[src/rtl/mcpu_pkg.sv]
// Shared encodings for the multi-cycle MIPS-subset control unit: FSM states,
// instruction fields, ALU operation codes and datapath mux selects.
package mcpu_pkg;

  typedef enum logic [3:0] {
    S_IF  = 4'd0,
    S_ID  = 4'd1,
    S_MA  = 4'd2,
    S_MRD = 4'd3,
    S_LWB = 4'd4,
    S_MWR = 4'd5,
    S_REX = 4'd6,
    S_RWB = 4'd7,
    S_BEX = 4'd8,
    S_JMP = 4'd9,
    S_IEX = 4'd10,
    S_IWB = 4'd11
  } state_e;

  localparam logic [5:0] OP_RTYPE = 6'b000000;
  localparam logic [5:0] OP_LW    = 6'b100011;
  localparam logic [5:0] OP_SW    = 6'b101011;
  localparam logic [5:0] OP_BEQ   = 6'b000100;
  localparam logic [5:0] OP_J     = 6'b000010;
  localparam logic [5:0] OP_ADDI  = 6'b001000;
  localparam logic [5:0] OP_SLTI  = 6'b001010;

  localparam logic [5:0] FN_ADD = 6'b100000;
  localparam logic [5:0] FN_SUB = 6'b100010;
  localparam logic [5:0] FN_AND = 6'b100100;
  localparam logic [5:0] FN_OR  = 6'b100101;
  localparam logic [5:0] FN_SLT = 6'b101010;
  localparam logic [5:0] FN_NOR = 6'b100111;
  localparam logic [5:0] FN_SRL = 6'b000010;
  localparam logic [5:0] FN_XOR = 6'b100110;

  localparam logic [2:0] ALU_ADD = 3'b010;
  localparam logic [2:0] ALU_SUB = 3'b110;
  localparam logic [2:0] ALU_AND = 3'b000;
  localparam logic [2:0] ALU_OR  = 3'b001;
  localparam logic [2:0] ALU_SLT = 3'b111;
  localparam logic [2:0] ALU_NOR = 3'b100;
  localparam logic [2:0] ALU_SRL = 3'b101;
  localparam logic [2:0] ALU_XOR = 3'b011;

  // ALUop: what the FSM asks the ALU decoder for.
  localparam logic [1:0] AOP_ADD   = 2'b00;
  localparam logic [1:0] AOP_SUB   = 2'b01;
  localparam logic [1:0] AOP_FUNCT = 2'b10;
  localparam logic [1:0] AOP_SLT   = 2'b11;

  localparam logic [1:0] SRCB_REG     = 2'b00;
  localparam logic [1:0] SRCB_FOUR    = 2'b01;
  localparam logic [1:0] SRCB_IMM     = 2'b10;
  localparam logic [1:0] SRCB_IMM_SH2 = 2'b11;

  localparam logic [1:0] PCSRC_ALU    = 2'b00;
  localparam logic [1:0] PCSRC_ALUOUT = 2'b01;
  localparam logic [1:0] PCSRC_JUMP   = 2'b10;

endpackage

[src/rtl/alu_ctrl_dec.sv]
// ALU control decoder: maps the FSM's ALUop and the R-type funct field to a
// 3-bit ALU operation, and flags whether the funct is one we implement.
module alu_ctrl_dec
  import mcpu_pkg::*;
(
  input  logic [1:0] ALUop_i,
  input  logic [5:0] Fun_i,
  output logic [2:0] ALU_Control_o,
  output logic       funct_valid_o
);

  logic [2:0] fn_code;

  // funct_valid is independent of ALUop so ID can flag a bad funct early.
  always_comb begin
    fn_code       = 3'b000;
    funct_valid_o = 1'b1;
    case (Fun_i)
      FN_ADD:  fn_code = ALU_ADD;
      FN_SUB:  fn_code = ALU_SUB;
      FN_AND:  fn_code = ALU_AND;
      FN_OR:   fn_code = ALU_OR;
      FN_SLT:  fn_code = ALU_SLT;
      FN_NOR:  fn_code = ALU_NOR;
      FN_SRL:  fn_code = ALU_SRL;
      FN_XOR:  fn_code = ALU_XOR;
      default: funct_valid_o = 1'b0;
    endcase
  end

  always_comb begin
    case (ALUop_i)
      AOP_ADD:   ALU_Control_o = ALU_ADD;
      AOP_SUB:   ALU_Control_o = ALU_SUB;
      AOP_FUNCT: ALU_Control_o = fn_code;
      default:   ALU_Control_o = ALU_SLT;
    endcase
  end

endmodule

[src/rtl/mcpu_ctrl_fsm.sv]
// Multi-cycle control FSM: sequences IF/ID/EX/MEM/WB steps over a shared
// memory port and ALU, driving the datapath enables and mux selects.
module mcpu_ctrl_fsm
  import mcpu_pkg::*;
(
  input  logic       clk,
  input  logic       rst,
  input  logic [5:0] OPcode,
  input  logic [5:0] Fun,
  input  logic       zero,
  input  logic       MIO_ready,
  output logic       PCWrite,
  output logic       PCWriteCond,
  output logic       IRWrite,
  output logic       RegWrite,
  output logic       MemWrite,
  output logic       MemRead,
  output logic       IorD,
  output logic       ALUSrcA,
  output logic       RegDst,
  output logic       MemtoReg,
  output logic       CPU_MIO,
  output logic [1:0] ALUSrcB,
  output logic [1:0] PCSource,
  output logic [2:0] ALU_Control,
  output logic       illegal_inst,
  output logic [3:0] state
);

  state_e     state_q, state_d;
  logic [1:0] alu_op;
  logic       alu_act;
  logic [2:0] alu_code;
  logic       funct_valid;
  logic       pc_wr, pc_wr_cond, ir_wr, reg_wr, mem_wr, mem_rd, mio_req;

  // zero is combined with PCWriteCond in the datapath, not here.
  logic unused_zero;
  assign unused_zero = zero;

  alu_ctrl_dec u_alu_dec (
    .ALUop_i       (alu_op),
    .Fun_i         (Fun),
    .ALU_Control_o (alu_code),
    .funct_valid_o (funct_valid)
  );

  always_ff @(posedge clk) begin
    if (rst) state_q <= S_IF;
    else     state_q <= state_d;
  end

  always_comb begin
    state_d      = state_q;
    pc_wr        = 1'b0;
    pc_wr_cond   = 1'b0;
    ir_wr        = 1'b0;
    reg_wr       = 1'b0;
    mem_wr       = 1'b0;
    mem_rd       = 1'b0;
    mio_req      = 1'b0;
    IorD         = 1'b0;
    ALUSrcA      = 1'b0;
    RegDst       = 1'b0;
    MemtoReg     = 1'b0;
    ALUSrcB      = SRCB_REG;
    PCSource     = PCSRC_ALU;
    alu_op       = AOP_ADD;
    alu_act      = 1'b0;
    illegal_inst = 1'b0;
    case (state_q)
      S_IF: begin
        mem_rd  = 1'b1;
        mio_req = 1'b1;
        ALUSrcB = SRCB_FOUR;
        alu_act = 1'b1;
        ir_wr   = MIO_ready;
        pc_wr   = MIO_ready;
        if (MIO_ready) state_d = S_ID;
      end
      S_ID: begin
        ALUSrcB = SRCB_IMM_SH2;
        alu_act = 1'b1;
        case (OPcode)
          OP_LW, OP_SW:     state_d = S_MA;
          OP_BEQ:           state_d = S_BEX;
          OP_J:             state_d = S_JMP;
          OP_ADDI, OP_SLTI: state_d = S_IEX;
          OP_RTYPE: begin
            state_d      = S_REX;
            illegal_inst = ~funct_valid;
          end
          default: begin
            state_d      = S_IF;
            illegal_inst = 1'b1;
          end
        endcase
      end
      S_MA: begin
        ALUSrcA = 1'b1;
        ALUSrcB = SRCB_IMM;
        alu_act = 1'b1;
        state_d = (OPcode == OP_SW) ? S_MWR : S_MRD;
      end
      S_MRD: begin
        IorD    = 1'b1;
        mem_rd  = 1'b1;
        mio_req = 1'b1;
        if (MIO_ready) state_d = S_LWB;
      end
      S_LWB: begin
        reg_wr   = 1'b1;
        MemtoReg = 1'b1;
        state_d  = S_IF;
      end
      S_MWR: begin
        IorD    = 1'b1;
        mem_wr  = 1'b1;
        mio_req = 1'b1;
        if (MIO_ready) state_d = S_IF;
      end
      S_REX: begin
        ALUSrcA = 1'b1;
        ALUSrcB = SRCB_REG;
        alu_op  = AOP_FUNCT;
        alu_act = 1'b1;
        // An unsupported funct was already flagged in ID; skip write-back.
        state_d = funct_valid ? S_RWB : S_IF;
      end
      S_RWB: begin
        reg_wr  = 1'b1;
        RegDst  = 1'b1;
        state_d = S_IF;
      end
      S_BEX: begin
        ALUSrcA    = 1'b1;
        ALUSrcB    = SRCB_REG;
        alu_op     = AOP_SUB;
        alu_act    = 1'b1;
        pc_wr_cond = 1'b1;
        PCSource   = PCSRC_ALUOUT;
        state_d    = S_IF;
      end
      S_JMP: begin
        pc_wr    = 1'b1;
        PCSource = PCSRC_JUMP;
        state_d  = S_IF;
      end
      S_IEX: begin
        ALUSrcA = 1'b1;
        ALUSrcB = SRCB_IMM;
        alu_op  = (OPcode == OP_SLTI) ? AOP_SLT : AOP_ADD;
        alu_act = 1'b1;
        state_d = S_IWB;
      end
      S_IWB: begin
        reg_wr  = 1'b1;
        state_d = S_IF;
      end
      default: state_d = S_IF;
    endcase
  end

  // States that leave the ALU idle present 000 on ALU_Control.
  assign ALU_Control = alu_act ? alu_code : 3'b000;

  // Reset kills every enable and the bus request in the same cycle.
  assign PCWrite     = pc_wr      & ~rst;
  assign PCWriteCond = pc_wr_cond & ~rst;
  assign IRWrite     = ir_wr      & ~rst;
  assign RegWrite    = reg_wr     & ~rst;
  assign MemWrite    = mem_wr     & ~rst;
  assign MemRead     = mem_rd     & ~rst;
  assign CPU_MIO     = mio_req    & ~rst;
  assign state       = state_q;

endmodule

[config.mk]
export PLATFORM = asap7
export DESIGN_NAME = mcpu_ctrl_fsm
export DESIGN_NICKNAME = d
export VERILOG_FILES = /design/src/rtl/mcpu_pkg.sv /design/src/rtl/alu_ctrl_dec.sv /design/src/rtl/mcpu_ctrl_fsm.sv
export SDC_FILE = /design/constraint.sdc
export NUM_CORES = 1
export LEC_CHECK = 0
export ABC_AREA = 1
export BUFFER_PORTS_ARGS = -buffer_cell BUFx2_ASAP7_75t_R
export CAP_MARGIN = 20
export CORE_AREA = 1 1 6.5 6.7
export CORNER = WC
export DETAILED_ROUTE_END_ITERATION = 10
export DIE_AREA = 0 0 7.5 7.7
export MAX_ROUTING_LAYER = M5
export PLACE_DENSITY = 0.72
export SYNTH_ARGS = -nofsm -noshare
export SYNTH_HDL_FRONTEND = slang
export SYNTH_SLANG_ARGS = --single-unit
[constraint.sdc]
# times in ps, capacitances in fF
create_clock -name clk -period 545 [get_ports clk]
set_input_delay 27.25 -clock clk [delete_from_list [all_inputs] [get_ports clk]]
set_output_delay 27.25 -clock clk [all_outputs]
set_load 2 [all_outputs]
* Word level (Yosys, flattened, before mapping)
Index checks and enable logic that the tools add are counted.
** Word-level totals
- Logic and storage cells :: 84
- Memory bits (read-only) :: 0
- Input bits :: 16
- Bits in writable memories :: 0
- Flip-flop bits (word level) :: 4
- Memories kept :: 0
- Bits in latches :: 0
- Output and inout bits :: 23
** Operators by class
- $lt $le $gt $ge :: 0
- Muxes and demuxes :: 29
- Reductions and logical operators :: 15
- Equality and inequality tests :: 30
- Shifts and indexed selects :: 0
- Divide/modulo/power cells :: 0
- Add/sub/neg operators :: 0
- Bitwise operators :: 9
- Multipliers :: 0
** Operators by type and width (count)
- 6-bit == test, second input constant :: 9
- 4-bit case mux with 7 select lines :: 1
- 3-bit case mux with 7 select lines :: 1
- 4-bit case mux with 5 select lines :: 1
- 4-bit by 3-bit == test with 1-bit output, second input constant :: 4
- 4-bit == test, second input constant :: 4
- 1-bit two-way mux :: 13
- 6-bit by 2-bit == test with 1-bit output, second input constant :: 2
- 6-bit by 4-bit == test with 1-bit output, second input constant :: 2
- 4-bit two-way mux :: 3
- 2-bit case mux with 3 select lines :: 2
- 6-bit OR reduction :: 2
- 2-bit OR reduction :: 5
- 3-bit two-way mux :: 3
- 3-bit case mux with 3 select lines :: 1
- 4-bit by 2-bit == test with 1-bit output, second input constant :: 2
- 8-bit OR reduction :: 1
- 1-bit AND :: 7
- 6-bit by 3-bit == test with 1-bit output, second input constant :: 1
- 6-bit zero test :: 1
- 2-bit inequality test, second input constant :: 3
- 3-bit OR reduction :: 2
- 4-bit by 1-bit == test with 1-bit output, second input constant :: 1
- 4-bit zero test :: 1
- 9 further kinds :: 11

* Logic depth before layout (Yosys ltp)
Gate-level depths: netlist (run 1).
- Depth in word-level cells :: 6
- Gate-level depth with buffers :: 8
- Depth with buffers taken out :: 8

* By module
A second synthesis (run 1) with hierarchy kept.
** Unflattened totals
- Cells, all modules :: 134
- Area, all modules :: 13.968 µm²
** By module, submodules not included
- mcpu_ctrl_fsm :: seq. area each 1.166 µm², instances 1, area an instance 10.308 µm², cells an instance 98
- alu_ctrl_dec :: seq. area each 0.000 µm², instances 1, area an instance 3.660 µm², cells an instance 36

* Worst setup path before layout (run 1)
OpenSTA, ideal clock, no wires.
- Path kind :: register to output
- From :: reg state_q[1], in the netlist state[1]
- To :: out ALU_Control[1]
- Cell stages (with the launch flop) :: 7
- Slack :: 187.4 ps
- Arrival time :: 330.4 ps
- Path buffers :: 0
- Path through :: DFFHQNx1 > INVx5 > NAND2x1 > NOR2x1 > INVx1 > AO21x1 > OA21x2
** Between the ends
- Word-level cells in the longest chain between the ends :: 5
** Ends and longest elaborated chain
- from (decl) :: RTL line mcpu_ctrl_fsm.sv:30 : state_e state_q, state_d;
- from (signal assigned) :: RTL line mcpu_ctrl_fsm.sv:50 : else state_q <= state_d;
- 4-bit == test / 4-bit by 3-bit == test with 1-bit output (equally long branches) :: RTL line mcpu_ctrl_fsm.sv:71 : case (state_q)
- 2-bit case mux with 3 select lines :: RTL line mcpu_ctrl_fsm.sv:71
- 2-bit == test, or another cell as far along :: RTL line alu_ctrl_dec.sv:32 : case (ALUop_i)
- 3-bit case mux with 3 select lines :: RTL line alu_ctrl_dec.sv:32
- 3-bit two-way mux (*) :: RTL line mcpu_ctrl_fsm.sv:165 : assign ALU_Control = alu_act ? alu_code : 3'b000;
- to (decl) :: RTL line mcpu_ctrl_fsm.sv:25 : output logic [2:0] ALU_Control,
Mark *: on every way between the ends. The rest lies on a longest branch, timed or not.

* Worst setup path in the final report (run 1)
- From :: reg state_q[3], in the netlist state[3]
- To :: out illegal_inst
** Between the ends
- Word-level cells in the longest chain between the ends :: 2
** Ends and longest elaborated chain
- 4-bit by 1-bit == test with 1-bit output :: RTL line mcpu_ctrl_fsm.sv:71
- 1-bit two-way mux :: RTL line mcpu_ctrl_fsm.sv:71
- to (decl) :: RTL line mcpu_ctrl_fsm.sv:26 : output logic illegal_inst,
Every way passes these cells.

==> results.cfg, run 1 <==
[placement]
hpwl_um = 242
pre_cts_ws_ps = 149
port_buffers = 37
gp_congestion = 0.529

[synth]
yosys.area.top_type_share_pct = 20.5
synth_seq_area_share_pct = 9.13
syn_area_per_cell_um2 = 0.0975
synth_nets = 147
ys_ff_latch = 4
synth_cell_types = 22
synth_top_area_cell = NOR2x1
synth_area_leaders = NOR2x1 21%, NAND2x1 14%, OAI21x1 10%
ys_warn_count = 1
syn_area_um2 = 12.8
syn_inst = 131

[timing]
relSlewSlack_pct = 61.7
post-route-period-util_pct = 83.2
max_freq_ghz = 2.21
rsz0062_at_grt = false
worstMarginPinSlew_ps = 123
period_minus_slack_ps = 453
slew_viol_final = 0
hold_viol_final = 0
fin_skew_ps = 1.93
fin_ws_ps = 91.8
fin_tns_setup_ps = 0
setup_viol = 0

[clock_network]
cts_hold_buf = 1
clk_pin_slew_worst_paths_ps = 14
htreeDepth = 1
cts_sinks = 4
cts_made_buffers = 3
cts_setup_buffers = 0
clock_latency_ps = 50
cts_tree = built
clock_path_buffers = 2
cts_resized = 0
clockRootBuffer = BUFx2

[setup_path]
startpoint = state[3]$_SDFFE_PP0P_
required_ps = 518
crit_fanout = 5
path_class = reg2out
startpoint_type = flop
r2r_start = state[3]$_SDFFE_PP0P_
cp-end-kind = output port
rr_worst_depth = 6
worst_ep_arrival_time_ps = 426

[global_routing]
grt_usage_pct = 7.51
grt_pass1_vias = 1119
gr-total-overflow = 0
grt_start_max_net_pins = 11
grt_pass1_wl_um = 450

[hold_path]
min_path_cells = 3
worstHoldStart = rst
hp-class = in2reg

[routing]
drt_iter0_drc = 18
ant_nets = 0
m3_length_um = 127
m4_length_um = 24
drc = 0
highest_layer = M5
dr.pass1.iters = 2
wl_m2_um = 99
viasPerCell = 5.27
num_vias = 1118
avgRoutedWirePerCell_um = 1.22
finalWirelength_um = 259

[floorplan]
fp.coreArea_um2 = 29.5
die_h_um = 7.70
io_pins = 39
dieArea_um2 = 57.8
die_width_um = 7.50
rows = 20
start_util_pct = 43.4

[power]
p_leak_nw = 215
powerDensity_nw_per_um2 = 4860
ir_worst_vdd_mv = 2.45

[finish]
largest_reg_flops = 4
drive_above_1_share_pct = 35.5
antennaDiodeCount = 0
final_nets = 190
syn_to_final_growth_pct = 32.5

[job]
max-cap-violations = 0

[outcome]
status = complete, no violations
[final cells by class]
cell class                 count  area, µm²
fill                         182       12.5
multi-input combinational    104       10.4
timing repair buffer          38       2.77
inverter                      23       1.21
sequential                     4       1.17
tap                           40       1.17
clock buffer                   3      0.219
[metrics by stage]
step           utilization, %  hold WS, ps  area (µm²)  instances  power [mW]
2_1_floorplan               -         18.6        12.8        131      0.0598
3_3_place_gp             56.5         49.8        16.6        208      0.0758
3_5_place_dp             56.5         50.4        16.6        208      0.0760
4_1_cts                  57.5         18.6        16.9        212      0.0830
5_1_grt                  57.5         19.2        16.9        212      0.0861
6_report                 57.5         18.3        16.9        212      0.0823
[cells by family (layout without fill, tap and decap cells)]
| logic type | after synthesis | in the layout | synth area share, % |
|---|---|---|---|
| AO/OA/AOI/OAI | 25 | 25 | 21.8 |
| buffers and inverters | 23 | 64 | 9.47 |
| flip-flops | 4 | 4 | 9.13 |
| AND/OR/NAND/NOR | 79 | 79 | 59.6 |
[critical path, cell delays in order (launching register included)]
cell and delay (ps):
DFFHQNx1 110, NAND2x1 73, NOR2x1 54, INVx2 37, NOR2x1 27, NAND2x1 24
NAND2x1 15, BUFx2 33
[power by group]
part           internal (mW)  leakage (nW)  switching, mW
clock                0.00430          2.83        0.00261
combinational         0.0241           202         0.0371
sequential            0.0103          10.8        0.00377
total                 0.0386           215         0.0435
[cells in the mapped netlist]
library cell   n
AO21x1         3
OA21x2         2
INVx3          1
NOR2x1        30
OAI21x1       11
OR2x2          2
INVx5          2
INVx1         18
NOR2x2         1
NOR3x1         1
DFFHQNx1       4
AND4x2         1
INVx4          1
AND2x2         5
AOI21x1        8
OR3x1          2
NAND2x1       20
NAND3x1        5
INVx2          1
AND3x1         9
NAND2x2        3
AO21x2         1
[final timing paths]
kind                           end  slack (ps)
min reg2reg  state[2]$_SDFFE_PP0P_         136
min          state[3]$_SDFFE_PP0P_          18
max                   illegal_inst          92
max reg2reg  state[0]$_SDFFE_PP0P_         178
[per-layer routing]
| metal | up-vias | GRT usage (%) |
|---|---|---|
| M7 | - | - |
| M6 | 0 | - |
| M5 | 0 | 1.56 |
| M4 | 11 | 1.77 |
| M3 | 56 | 12.3 |
| M2 | 555 | 12.2 |
| M1 | 496 | - |
[layout by cell type, fill, tap and decap left out]
cell and instances:
INVx3 1, INVx5 2, NOR2x2 1, NAND2x1 20
AND4x2 1, NAND3x1 5, INVx4 1, AND3x1 9
OR2x2 2, OAI21x1 11, OA21x2 2, DFFHQNx1 4
AO21x2 1, INVx2 1, OR3x1 2, BUFx2 41
NOR3x1 1, NAND2x2 3, INVx1 18, NOR2x1 30
AOI21x1 8, AND2x2 5, AO21x1 3
Note: power is estimated with default switching activity, not from simulation.
==> run 2: changes to the inputs <==
--- a/config.mk
+++ b/config.mk
@@ -5,13 +5,13 @@
 export SDC_FILE = /design/constraint.sdc
 export NUM_CORES = 1
 export LEC_CHECK = 0
-export ABC_AREA = 1
+export ABC_AREA = 0
 export BUFFER_PORTS_ARGS = -buffer_cell BUFx2_ASAP7_75t_R
 export CAP_MARGIN = 20
-export CORE_AREA = 1 1 6.5 6.7
+export CORE_AREA = 1 1 6.4 6.6
 export CORNER = WC
 export DETAILED_ROUTE_END_ITERATION = 10
-export DIE_AREA = 0 0 7.5 7.7
+export DIE_AREA = 0 0 7.4 7.6
 export MAX_ROUTING_LAYER = M5
 export PLACE_DENSITY = 0.72
 export SYNTH_ARGS = -nofsm -noshare
==> constraint.sdc (replaced) <==
# times in ps, capacitances in fF
create_clock -name clk -period 450 [get_ports clk]
set_input_delay 22.5 -clock clk [delete_from_list [all_inputs] [get_ports clk]]
set_output_delay 22.5 -clock clk [all_outputs]
set_load 2 [all_outputs]
==> results.cfg, run 2 <==
[outcome]
status = complete, no violations

[placement]
post_dp_cell_area_um2 = 15.5
placedCellCount = 188
hpwl_um = 240
port_buffers = 37
pre_cts_ws_ps = 69.1
gp_congestion = 0.553

[setup_path]
reg2reg_slack_ps = 77
path_class = reg2out
worst_ep_arrival_time_ps = 416
crit_fanout = 9
reg2reg_to = state[0]$_SDFFE_PP0P_
required_ps = 428
worst_path_max_delay_cell = DFFHQNx1
slowest_delay_ps = 136
path_cells = AND2x4 > AND3x2 > AND5x1 > AO21x2 > BUFx2
startpoint_type = flop
cp-end-kind = output port
rr_worst_depth = 5
r2r_start = state[1]$_SDFFE_PP0P_

[clock_network]
cts_tree = built
cts_setup_buffers = 0
cts_sinks = 4
cts_made_buffers = 3
clk_pin_slew_worst_paths_ps = 15
clock_latency_ps = 50
cts_resized = 0
clockRootBuffer = BUFx2
htreeDepth = 1
cts_hold_buf = 0
clock_path_buffers = 2

[timing]
worstMarginPinSlew_ps = 158
relSlewSlack_pct = 50.6
whs_ps = 8.22
fin_tns_setup_ps = 0
hold_viol_final = 0
fin_skew_ps = 2.28
period_minus_slack_ps = 439
rsz0062_at_grt = false
max_freq_ghz = 2.28
setup_viol = 0
fin_ws_ps = 11.1
slew_viol_final = 0
post-route-period-util_pct = 97.5

[synth]
ys.flop_type = DFFHQNx1
synth_top_area_cell = DFFHQNx1
async_flop_share_pct = 0
yosys.area.top_type_share_pct = 9.51
synth_cell_types = 34
synth_simple_gate_area_share_pct = 38.8
synth_nets = 132
synth_xor_area_share_pct = 6.66
synth_area_leaders = DFFHQNx1 9.5%, AO21x1 6.4%, AND3x1 5.7%
syn_inst = 116
synth_seq_area_share_pct = 9.51
ys_ff_latch = 4
synthAdderAreaFrac_pct = 1.07
synth_common_cells = 12 x INVx1, 9 x AO21x1, 8 x AND3x1, 7 x AND2x2
ys_warn_count = 1
synth-compound-area-share_pct = 30.3
syn_area_um2 = 12.3
syn_area_per_cell_um2 = 0.106
synth_comb_area_leader = simple AND/OR/NAND/NOR gates
synth_most_common_cell = INVx1

[routing]
ant_nets = 0
viasPerCell = 6.27
drt_iter0_drc = 16
avgRoutedWirePerCell_um = 1.49
finalWirelength_um = 284
dr.pass1.iters = 2
num_vias = 1197
drc = 0

[floorplan]
die_h_um = 7.60
rows = 20
dieArea_um2 = 56.2
io_pins = 39
fp.coreArea_um2 = 28.9
die_width_um = 7.40
start_util_pct = 42.5

[finish]
stdcell_area_um2 = 15.7
syn_to_final_growth_pct = 28.4
antennaDiodeCount = 0
drive_above_1_share_pct = 51.0
largest_reg_flops = 4
final_nets = 169
layout_commonest_cell = BUFx2
final_cell_mix = 44 x BUFx2, 12 x INVx1, 9 x AO21x1, 8 x AND3x1, 7 x AND2x2
final_cell_count_no_fill = 191

[job]
max-cap-violations = 0

[hold_path]
hold_path_end = state[0]$_SDFFE_PP0P_
hp-class = in2reg
min_path_cells = 2
worstHoldStart = rst

[global_routing]
gr-total-overflow = 0
grt_start_max_net_pins = 13
grt_usage_pct = 7.97
grt_pass1_wl_um = 461
grt_pass1_vias = 1095

[power]
ir_worst_vdd_mv = 4.91
powerDensity_nw_per_um2 = 8090
p_leak_nw = 204
==> run 2: changes by cell type after synthesis, sizes merged, moves of 4 or more <==
cell	delta
AOI21	-4
BUF	+9
NAND2	-19
INV	-7
NOR2	-25
NAND3	-5
AND4	+5
AND2	+4
AO21	+6
OAI21	-10
==> run 2: power breakdown <==
group          switching (mW)  internal (mW)
Clock                 0.00319        0.00521
Sequential            0.00901         0.0138
Combinational          0.0476         0.0484
==> run 2: per-stage QoR <==
| stage | util [%] | total power [mW] |
|---|---|---|
| floorplan | - | 0.101 |
| global placement | 53.8 | 0.119 |
| detailed placement | 53.8 | 0.120 |
| CTS | 54.5 | 0.128 |
| global route | 54.5 | 0.133 |
| finish | 54.5 | 0.127 |
==> run 2: worst max-delay path, delay by kind of cell, from the launching register on <==
| kind | cells | cell delay (ps) |
|---|---|---|
| AO/OA/AOI/OAI | 1 | 29 |
| buffers and inverters | 1 | 31 |
| flip-flops | 1 | 136 |
| AND/OR/NAND/NOR | 3 | 169 |
==> run 2: routing by layer <==
metal  wire [µm]  part of all wire [%]  up-vias  global-route usage, %
M6             0                     0        0                      -
M5            14                   4.9        0                   1.94
M3           137                    48       86                   11.6
M4            26                   9.2       20                   2.18
M1             -                     -      483                      -
M2           105                    37      608                   14.2
M7             0                     0        -                      -
==> run 2: worst max-delay path by stage <==
stage                          startpoint        endpoint  slack, ps  cells after the start
finish              state[2]$_SDFFE_PP0P_  ALU_Control[0]         11                      5
detailed placement  state[2]$_SDFFE_PP0P_        RegWrite         69                      5
CTS                 state[2]$_SDFFE_PP0P_  ALU_Control[0]         14                      5
global placement    state[2]$_SDFFE_PP0P_  ALU_Control[0]         66                      5
floorplan           state[2]$_SDFFE_PP0P_  ALU_Control[2]         95                      5
global route        state[2]$_SDFFE_PP0P_        RegWrite          3                      5
==> run 2: cell type report <==
| cell class | instances | area (µm²) |
|---|---|---|
| clock buffer | 3 | 0.219 |
| tap | 40 | 1.17 |
| inverter | 16 | 0.787 |
| multi-input combinational | 87 | 9.42 |
| fill | 179 | 13.1 |
| sequential | 4 | 1.17 |
| timing repair buffer | 41 | 2.99 |
==> run 2: cells by family (layout without fill, tap and decap cells) <==
family	Yosys count	after routing
fa+ha+maj	1	1
xor+xnor	5	5
buf+inv	25	60
flops	4	4
simple gates	50	50
compound gates	31	31
==> run 3: changes to the inputs <==
--- a/config.mk
+++ b/config.mk
@@ -14,6 +14,7 @@
 export DIE_AREA = 0 0 7.4 7.6
 export MAX_ROUTING_LAYER = M5
 export PLACE_DENSITY = 0.72
+export REMOVE_ABC_BUFFERS = 1
 export SYNTH_ARGS = -nofsm -noshare
 export SYNTH_HDL_FRONTEND = slang
 export SYNTH_SLANG_ARGS = --single-unit
==> results.cfg, run 3 (synthesis gave the netlist of run 2 again) <==
[hold_path]
hp-class = in2reg
min_path_cells = 2

[global_routing]
grt_usage_pct = 8.88
grt_pass1_vias = 1153
grt_pass1_wl_um = 500
grt_start_max_net_pins = 13
gr-total-overflow = 0

[timing]
fin_skew_ps = 2.01
worstMarginPinSlew_ps = 151
post-route-period-util_pct = 94.8
max_freq_ghz = 2.34
hold_viol_final = 0
slew_viol_final = 0
rsz0062_at_grt = false
setup_viol = 0
relSlewSlack_pct = 52.8
period_minus_slack_ps = 427
fin_tns_setup_ps = 0

[routing]
num_vias = 1208
drt_iter0_drc = 13
dr.pass1.iters = 2
viasPerCell = 6.26
drc = 0
finalWirelength_um = 309
ant_nets = 0
avgRoutedWirePerCell_um = 1.60

[power]
switchingPower_mw = 0.0614
intPower_mw = 0.0700
ir_worst_vdd_mv = 5.02
p_leak_nw = 209
pwr-share-seq_pct = 16.6
swShare_pct = 46.6
pwr-share-clk_pct = 6.5
powerDensity_nw_per_um2 = 8230
power_frac_comb_pct = 76.9

[placement]
port_buffers = 37
gp_congestion = 0.538
placedCellCount = 190
hpwl_um = 256

[finish]
largest_reg_flops = 4
layout_commonest_cell = BUFx2
final_cell_count_no_fill = 193
drive_above_1_share_pct = 51.6
final_nets = 171
syn_to_final_growth_pct = 30.3
final_cell_mix = 44 x BUFx2, 12 x INVx1, 9 x AO21x1, 8 x AND3x1, 7 x AND2x2
antennaDiodeCount = 0

[floorplan]
start_util_pct = 42.5
die_width_um = 7.40
rows = 20
fp.coreArea_um2 = 28.9
die_h_um = 7.60
dieArea_um2 = 56.2
io_pins = 39

[clock_network]
cts_tree = built
cts_made_buffers = 3
clk_pin_slew_worst_paths_ps = 15
cts_setup_buffers = 0
cts_sinks = 4
clock_path_buffers = 2
cts_hold_buf = 0
clock_latency_ps = 50
cts_resized = 0
clockRootBuffer = BUFx2
htreeDepth = 1

[setup_path]
crit_fanout = 10
required_ps = 428
startpoint_type = flop
worst_ep_arrival_time_ps = 404
rr_worst_depth = 5
path_class = reg2out
cp-end-kind = output port

[job]
max-cap-violations = 0

[outcome]
status = complete, no violations
==> run 3: worst max-delay path, cell delays in order, from the launching register on <==
cell	delay [ps]
DFFHQNx1	124
INVx2	42
AND3x2	59
AND5x1	66
AO21x2	29
BUFx2	31
==> run 3: final timing paths <==
| path | from | endpoint | slack, ps |
|---|---|---|---|
| setup / recovery | state[1]$_SDFFE_PP0P_ | ALU_Control[0] | 23 |
| hold / removal | rst | state[1]$_SDFFE_PP0P_ | 8 |
| setup reg to reg | state[1]$_SDFFE_PP0P_ | state[0]$_SDFFE_PP0P_ | 74 |
| hold reg to reg | state[2]$_SDFFE_PP0P_ | state[2]$_SDFFE_PP0P_ | 152 |
==> run 3: power groups by stage <==
stage	sequential (mW)	combinational (mW)	clock, mW
floorplan	0.0253	0.0668	0
global placement	0.0219	0.100	0
detailed placement	0.0220	0.102	0
CTS	0.0218	0.102	0.00852
global route	0.0224	0.106	0.00915
finish	0.0219	0.101	0.00849
==> run 3: area by class of cell <==
cell class              count  area [µm²]
clock buffers               3       0.219
fillers                   168        12.9
inverters                  16       0.787
multi-input cells          87        9.42
flip-flops and latches      4        1.17
well taps                  40        1.17
repair buffers             43        3.22
==> run 3: metal layers <==
metal / wire length (µm) / track usage, % / vias up
M7: 0 / - / -
M6: 0 / - / 0
M5: 15 / 2.39 / 0
M4: 40 / 3.19 / 19
M3: 151 / 13.7 / 88
M2: 101 / 14.0 / 615
M1: - / - / 486
==> run 3: metrics by stage <==
| stage | hold WS [ps] | total power [mW] | utilization [%] | setup slack [ps] | instance area (µm²) |
|---|---|---|---|---|---|
| 2_1_floorplan | 19.0 | 0.0921 | - | 72.6 | 11.4 |
| 5_1_grt | 8.45 | 0.137 | 55.4 | 7.15 | 16.0 |
| 6_report | 7.73 | 0.132 | 55.4 | 23.3 | 16.0 |
| 3_3_place_gp | 62.1 | 0.122 | 54.6 | 78.5 | 15.8 |
| 3_5_place_dp | 62.8 | 0.124 | 54.6 | 75.1 | 15.8 |
| 4_1_cts | 8.19 | 0.132 | 55.4 | 22.8 | 16.0 |
